===== src/rtl/ras_sched.sv =====
// ras_sched: arbitrates fetch (A) and replay FIFO (B) ops onto a RAS, with flush unwind; RAS_SCHED_STAT_EN adds an overflow counter
`ifndef ADDR_WIDTH
`define ADDR_WIDTH 32
`endif
module ras_sched #(
  parameter int FIFO_DEPTH   = 4,
  parameter int STARVE_LIMIT = 8
) (
  input  logic                   clk,
  input  logic                   rst,
  input  logic                   a_valid,
  input  logic                   a_push,
  input  logic                   a_pop,
  input  logic [`ADDR_WIDTH-1:0] a_addr,
  output logic                   a_ready,
  input  logic                   b_valid,
  input  logic                   b_push,
  input  logic                   b_pop,
  input  logic [`ADDR_WIDTH-1:0] b_addr,
  output logic                   b_ready,
  input  logic                   flush_valid,
  input  logic [7:0]             flush_cnt,
  output logic                   busy,
  output logic                   ras_push,
  output logic                   ras_pop,
  output logic [`ADDR_WIDTH-1:0] ras_addr,
  input  logic                   ras_full_add,
  output logic [31:0]            stat_full_cnt
);
  localparam int AW = `ADDR_WIDTH;
  localparam int PW = $clog2(FIFO_DEPTH);
  localparam int SW = $clog2(STARVE_LIMIT + 1);
  localparam logic [0:0] IDLE   = 1'b0;
  localparam logic [0:0] UNWIND = 1'b1;
  logic [0:0]    state_q, state_d;
  logic [AW+1:0] mem_q [FIFO_DEPTH];
  logic [PW:0]   wr_q, wr_d, rd_q, rd_d;
  logic [SW-1:0] starve_q, starve_d;
  logic [7:0]    rem_q, rem_d;
  logic          ras_push_q, ras_pop_q;
  logic [AW-1:0] ras_addr_q;
  logic          idle, empty, full, b_force, a_fire, head_issue, unw_issue, issue, enq;
  logic          iss_push, iss_pop;
  logic [AW-1:0] iss_addr;
  logic [AW+1:0] head;
  // arbitration, FIFO bookkeeping and unwind sequencing
  always_comb begin
    idle       = state_q == IDLE;
    empty      = wr_q == rd_q;
    full       = (wr_q[PW] != rd_q[PW]) && (wr_q[PW-1:0] == rd_q[PW-1:0]);
    b_force    = starve_q == SW'(STARVE_LIMIT);
    a_ready    = idle && !flush_valid && !b_force;
    b_ready    = idle && !flush_valid && !full;
    busy       = !idle;
    a_fire     = a_valid && a_ready;
    head_issue = idle && !flush_valid && !empty && (b_force || !a_fire);
    unw_issue  = !idle && !flush_valid;
    issue      = head_issue || a_fire || unw_issue;
    head       = mem_q[rd_q[PW-1:0]];
    iss_push   = head_issue ? head[AW+1] : a_fire && a_push;
    iss_pop    = head_issue ? head[AW] : (a_fire ? a_pop : unw_issue);
    iss_addr   = head_issue ? head[AW-1:0] : (a_fire ? a_addr : '0);
    enq        = b_valid && b_ready && (b_push || b_pop);
    wr_d       = flush_valid ? '0 : wr_q + (PW+1)'(enq);
    rd_d       = flush_valid ? '0 : rd_q + (PW+1)'(head_issue);
    starve_d   = (flush_valid || empty || head_issue) ? '0 :
                 (idle && !b_force) ? starve_q + SW'(1) : starve_q;
    rem_d      = flush_valid ? flush_cnt : (unw_issue ? rem_q - 8'd1 : rem_q);
    state_d    = flush_valid ? ((flush_cnt != 8'd0) ? UNWIND : IDLE) :
                 (unw_issue && rem_q == 8'd1) ? IDLE : state_q;
  end
  // control state and registered RAS op; address holds when nothing issues
  always_ff @(posedge clk) begin
    if (rst) begin
      state_q    <= IDLE;
      wr_q       <= '0;
      rd_q       <= '0;
      starve_q   <= '0;
      rem_q      <= '0;
      ras_push_q <= 1'b0;
      ras_pop_q  <= 1'b0;
      ras_addr_q <= '0;
    end else begin
      state_q    <= state_d;
      wr_q       <= wr_d;
      rd_q       <= rd_d;
      starve_q   <= starve_d;
      rem_q      <= rem_d;
      ras_push_q <= issue && iss_push;
      ras_pop_q  <= issue && iss_pop;
      if (issue) ras_addr_q <= iss_addr;
    end
  end
  // B op storage; entries need no reset since pointers gate visibility
  always_ff @(posedge clk) begin
    if (enq) mem_q[wr_q[PW-1:0]] <= {b_push, b_pop, b_addr};
  end
  assign ras_push = ras_push_q;
  assign ras_pop  = ras_pop_q;
  assign ras_addr = ras_addr_q;
`ifdef RAS_SCHED_STAT_EN
  logic [31:0] stat_q;
  // saturating count of RAS overflow events
  always_ff @(posedge clk) begin
    if (rst) stat_q <= '0;
    else if (ras_full_add && stat_q != '1) stat_q <= stat_q + 32'd1;
  end
  assign stat_full_cnt = stat_q;
`else
  logic unused_full_add;
  assign unused_full_add = ras_full_add;
  assign stat_full_cnt   = '0;
`endif
endmodule

===== config.mk =====
export PLATFORM = asap7
export DESIGN_NAME = ras_sched
export DESIGN_NICKNAME = d
export VERILOG_FILES = /design/src/rtl/ras_sched.sv
export SDC_FILE = /design/constraint.sdc
export NUM_CORES = 1
export LEC_CHECK = 0
export BUFFER_PORTS_ARGS = -buffer_cell BUFx2_ASAP7_75t_R
export CORE_MARGIN = 2
export CORE_UTILIZATION = 28
export CORNER = BC
export CTS_CLUSTER_SIZE = 40
export DETAILED_ROUTE_END_ITERATION = 8
export MAX_ROUTING_LAYER = M5
export PLACE_DENSITY_LB_ADDON = 0.25
export SETUP_SLACK_MARGIN = 50.0
export SLEW_MARGIN = 0
export SYNTH_ARGS = -nofsm -noshare
export SYNTH_HDL_FRONTEND = slang
export SYNTH_SLANG_ARGS = --single-unit

===== constraint.sdc =====
# times in ps, capacitances in fF
create_clock -name clk -period 540 [get_ports clk]
set_input_delay 27 -clock clk [delete_from_list [all_inputs] [get_ports clk]]
set_output_delay 27 -clock clk [all_outputs]
set_load 1 [all_outputs]

# --- Yosys cells after proc, flatten, opt, wreduce, memory -nomap -nowiden ---
# Memory sizes are Yosys's and may differ from the RTL's. A register that Yosys moved wholly into a read port is not among the register bits.
# Index checks and enable logic that the tools add are counted.
classes:
  n_addsub: 4
  n_eq_ne: 5
  mux: 13
  bitwise_logic: 1
  reduce_logical: 31
op_table:
  columns: ["cell", "n"]
  rows:
  - ["$mux W32", 2]
  - ["$mux W8", 2]
  - ["$logic_and A1 B1 Y1", 15]
  - ["$eq A8 B1 Y1 const B", 1]
  - ["$mux W1", 8]
  - ["$reduce_bool A8 Y1", 1]
  - ["$sub A8 B1 Y8 const B", 1]
  - ["$add A3 B1 Y3", 2]
  - ["$logic_or A1 B1 Y1", 6]
  - ["$logic_not A1 Y1", 5]
  - ["$add A4 B1 Y4 const B", 1]
  - ["$eq A4 B4 Y1 const B", 1]
  - ["$reduce_bool A2 Y1", 2]
  - ["$reduce_or A2 Y1", 2]
  - ["$eq A3 B3 Y1", 1]
  - ["$eq A2 B2 Y1", 1]
  - ["$mux W2", 1]
  - ["$ne A1 B1 Y1", 1]
  - ["$not A1 Y1", 1]
word_totals:
  register_bits: 53
  ram_bits: 136
  input_bits: 82
  word_cells: 63
  mem_count: 1
memory_table:
  columns: ["memory", "words", "width", "rd", "rd_ports_with_merged_regs", "wr", "line", "source"]
  rows:
  - ["mem_q", 4, 34, 1, 1, 1, "36", "logic [AW+1:0] mem_q [FIFO_DEPTH];"]

# --- Longest topological paths before layout ---
depth:
  depth_word: 10
  ltp_mapped: 8

# --- Least setup slack after synthesis ---
# Ideal clock, no wire load.
synth_path:
  path_kind: "flip-flop to flip-flop"
  from: "reg wr_q[0]"
  to: "mem mem_q[1][27] in the netlist's numbering"
  t_arrival_ps: 198.0
  setup_slack_ps: 327.0
  stages_incl_launch_ff: 8
  n_path_buf: 2
  path_cell_list: "DFFHQNx1 -> XOR2x2 -> NOR3x2 -> OR5x1 -> BUFx6f -> BUFx4f -> NAND2x1 -> OA21x2"
synth_between:
  elab_chain_cells: 8
synth_lines:
  columns: ["element", "line", "source"]
  rows:
  - ["start: declaration", "37", "logic [PW:0] wr_q, wr_d, rd_q, rd_d;"]
  - ["start signal: assignment", "85", "wr_q <= wr_d;"]
  - ["$eq A2 B2 Y1", "50", "full = (wr_q[PW] != rd_q[PW]) && (wr_q[PW-1:0] == rd_q[PW-1:0]);"]
  - ["$logic_and A1 B1 Y1", "50", null]
  - ["$logic_not A1 Y1", "53", "b_ready = idle && !flush_valid && !full;"]
  - ["$logic_and A1 B1 Y1", "53", null]
  - ["$logic_and A1 B1 Y1 (2 in series)", "63", "enq = b_valid && b_ready && (b_push || b_pop);"]
  - ["$mux W1", "96", "if (enq) mem_q[wr_q[PW-1:0]] <= {b_push, b_pop, b_addr};"]
  - ["$mux W1 (not written as such)", "96", null]
  - ["end: declaration", "36", null]
# Parallel ways exist; a longest one is shown, timed or not.

# --- Worst setup path in the final report ---
layout_path:
  from: "reg rd_q[1]"
  to: "reg ras_addr_q[23], in the netlist ras_addr[23]"
layout_between:
  elab_chain_cells: 6
  word_cells_on_any_way: 7
  cone_classes: "eq/ne: 1; mux: 1; reduce/logical: 5"
layout_lines:
  columns: ["element", "line", "source"]
  rows:
  - ["start: declaration", "37", null]
  - ["start signal: assignment", "86", "rd_q <= rd_d;"]
  - ["$eq A3 B3 Y1 *", "49", "empty = wr_q == rd_q;"]
  - ["$logic_not A1 Y1 *", "56", "head_issue = idle && !flush_valid && !empty && (b_force || !a_fire);"]
  - ["$logic_and A1 B1 Y1 * (2 in series)", "56", null]
  - ["$logic_or A1 B1 Y1 (2 in series)", "58", "issue = head_issue || a_fire || unw_issue;"]
  - ["end signal: assignment", "91", "if (issue) ras_addr_q <= iss_addr;"]
  - ["end: declaration", "41", "logic [AW-1:0] ras_addr_q;"]
# Mark *: on every way between the ends. The rest lies on a longest branch, timed or not.
# A chain may end at the register's enable or synchronous reset.

==> out/qor.txt <==
===================================================================================
Final period demand of the worst path                                        357 ps
Sequential cell area fraction in the yosys report                             0.417
Area of the die                                                            661 um^2
Worst relative slew slack                                                     0.292
Clock tree sinks                                                                189
Compound-cell area share of the yosys netlist                                 0.258
Worst path bufs/invs                                                              2
Leading cell types by total area after synthesis                       DFFHQNx1 (42%), NAND2x1 (12%), OA21x2 (11%)
Worst path slowest cell                                                       INVx1
DRT Pass-1 Iters                                                                  4
DRC viols                                                                         0
Detail Route M3 WL                                                          1.28 mm
Clock latency at the later pin of the worst-skew pair                         63 ps
Area occupied by registers                                                55.1 um^2
Avg Synthesized Cell Area                                                0.128 um^2
Pre-CTS WS                                                                   218 ps
DRT M2 WL                                                                   1.46 mm
Final Slew Violations                                                             0
Clock slew at reported path FFs                                               12 ps
Leading post-synthesis cells by instance count                         DFFHQNx1 (189), NAND2x1 (188), OA21x2 (142)
Floorplan Core Area                                                        462 um^2
Proportion of netlist area held by the largest area contributor               0.417
Placed wire-length estimate                                                 2.05 mm
Finish-stage setup viols                                                          0
Iteration-0 DRC count of the detailed router                                    146
M4 Wirelength                                                                233 um
Die Y                                                                       25.7 um
Setup repair after global routing missed its margin                              no
CP required                                                                  595 ps
Port Buffers                                                                    117
Async set-reset flop share out of synthesis                                       0
Class of the worst hold path                                              in -> reg
Clock tree from TritonCTS                                                      done
Count of placed standard cells in the final layout, fillers left out           1383
Clock buffer count from CTS                                                      17
Post-Syn Area                                                              132 um^2
Top layer used by detailed routing                                               M5
Clock root buffer master                                                      BUFx8
Per-cell via count in the routed design                                        6.57
Wire length of the first global-routing pass                                4.75 mm
Number of storage elements in the synthesis netlist                             189
Dominant combinational cell family by area after synthesis             compound AO/OA/AOI/OAI gates
Initial standard-cell utilization of the core                                 0.286
Final net count                                                                1294
Setup Fix Bufs, Post-CTS                                                          0
Antenna diode count                                                               0
Die Span X                                                                  25.7 um
Largest buffer count on any clock path                                            2
Number of levels the H-tree was split into                                        4
P_leak                                                                     0.104 uW
Delay-heaviest family, CP                                              buffers and inverters
CP peak stage delay                                                          102 ps
Gpl congestion                                                                0.550
Top achievable clock speed                                                 2800 MHz
P per Cell Area                                                        9320 nW/um^2
Row count                                                                        79
Adder-cell area share of the yosys netlist                                        0
Multi-input combinational cell area                                       62.9 um^2
Grt ovf                                                                           0
GR Util All Layers                                                           0.0735
Worst Path Class, Setup                                                  reg -> reg
Result of the run                                                         completed
Top cell type by total area after synthesis                                DFFHQNx1
Synthesis warning total                                                           1
CP max FO                                                                       111
Post-detailed-route wirelength per cell                                     2.26 um
Worst-case clock skew                                                       7.48 ps
IR Drop Worst-Case VDD                                                      3.35 mV
Number of standard cells after synthesis                                       1030
Worst Max-Slew Pin Slew                                                      227 ps
Setup crit start kind                                                      register
Pin count of the biggest net entering global routing                            112
Worst endpoint data arrival time                                             413 ps
Flip-flop cell with the highest count after synthesis                      DFFHQNx1
Max-cap violations                                                                0
Sum of negative setup slack                                                    0 ps
Number of global-route vias before repair                                      8249
Number of hold buffers added after cts                                          110
Final WL                                                                    3.12 mm
Number of instances in the placed design                                       1238
Share of synthesized cell area in and, or, nand and nor gates                 0.200
Hold violation count in the final report                                          0
I/O pin count                                                                   151
Total chip power                                                            1430 uW
Proportion of layout cells with a drive suffix above 1                        0.481
Count of distinct cell types in the synthesized netlist                          32
Fraction of synthesized cell area in xor and xnor cells                      0.0182
Count of cells resized by post-cts repair                                         0
Layout fillers                                                                 2176
Leading cell type by number of instances after synthesis                   DFFHQNx1
Detailed-route via count                                                       9080
Post-DRT Antenna Nets                                                             0
Endpoint type of the worst setup path                                      register
Area growth, synth to finish                                                  16.5%
Worst Slack Setup Final                                                      183 ps
Cells along the critical path                                          BUFx6f, INVx1, OAI21x1, AO21x1, AO222x2, AND2x2
Fraction of the cycle the final worst path needs                              0.662
===================================================================================
worst paths after layout:
| path | start | to | slack, ps | cells past startpoint |
|---|---|---|---|---|
| worst min-delay path | b_addr[5] | mem_q[3][5]$_DFFE_PP_ | 3 | 4 |
| worst min register to register | mem_q[2][28]$_DFFE_PP_ | mem_q[2][28]$_DFFE_PP_ | 44 | 2 |
| worst max register to register | rd_q[1]$_SDFF_PP0_ | ras_addr[23]$_SDFFE_PP0P_ | 183 | 6 |
| worst max-delay path | rd_q[1]$_SDFF_PP0_ | ras_addr[23]$_SDFFE_PP0P_ | 183 | 6 |
through the flow:
step           instance area, um^2  hold slack [ps]  utilization
6_report                       154             3.11        0.333
5_1_grt                        154            0.201        0.333
4_1_cts                        154            0.540        0.333
3_5_place_dp                   138             43.8        0.299
3_3_place_gp                   138             43.9        0.299
2_1_floorplan                  133             32.6            -
tightest hold or removal path, stage by stage:
cell and delay (ps):
BUFx2 10, BUFx2 13, AND2x2 14, AO21x1 12
metal layers:
metal	global-route usage	vias to the layer above
M1	-	3710
M2	0.142	4899
M3	0.0960	367
M4	0.0194	104
M5	0.0209	0
M6	-	0
M7	-	-
final cells by class:
class                   instances  share of cell area
multi-input cells             632               0.409
flip-flops and latches        189               0.358
repair buffers                238               0.115
clock buffers                  26              0.0444
well taps                     158              0.0299
inverters                     102              0.0292
tie cells                      32             0.00910
clock inverters                 6             0.00474
sequential cells by signal (all words and copies together) (netlist names):
register  cells
busy          1
mem_q       136
ras_push      1
ras_addr     32
wr_q          3
rd_q          3
starve_q      4
rem_q         8
ras_pop       1
kinds of logic (layout without fill, tap and decap cells):
kind of cell	after synthesis	in the layout
buffers and inverters	208	372
other	1	32
and+or+nand+nor	293	293
xor gates and xnor gates	15	15
AOI/OAI and AO/OA	324	324
DFF	189	189
report_power, final:
group | switching, uW | internal, uW
Clock | 226 | 362
Combinational | 81.2 | 131
Sequential | 36.3 | 597
placed cells by master (no fill, tap or decap), types with 2 or more instances in the layout:
| cell | n |
|---|---|
| AND2x2 | 54 |
| AND3x1 | 7 |
| AND4x1 | 6 |
| AO21x1 | 69 |
| AO222x2 | 4 |
| AO32x1 | 7 |
| AOI21x1 | 2 |
| BUFx16f | 16 |
| BUFx2 | 234 |
| BUFx24 | 2 |
| BUFx3 | 3 |
| BUFx4f | 3 |
| BUFx6f | 5 |
| DFFHQNx1 | 188 |
| INVx1 | 100 |
| INVx2 | 2 |
| INVx3 | 4 |
| NAND2x1 | 188 |
| NOR2x1 | 7 |
| NOR3x1 | 3 |
| OA211x2 | 84 |
| OA21x2 | 142 |
| OAI21x1 | 15 |
| OR2x2 | 11 |
| OR3x1 | 7 |
| OR4x1 | 2 |
| OR5x1 | 2 |
| OR5x2 | 3 |
| TIELOx1 | 32 |
| XNOR2x2 | 6 |
| XOR2x2 | 9 |
No activity file was read; power rests on OpenSTA's default activity.
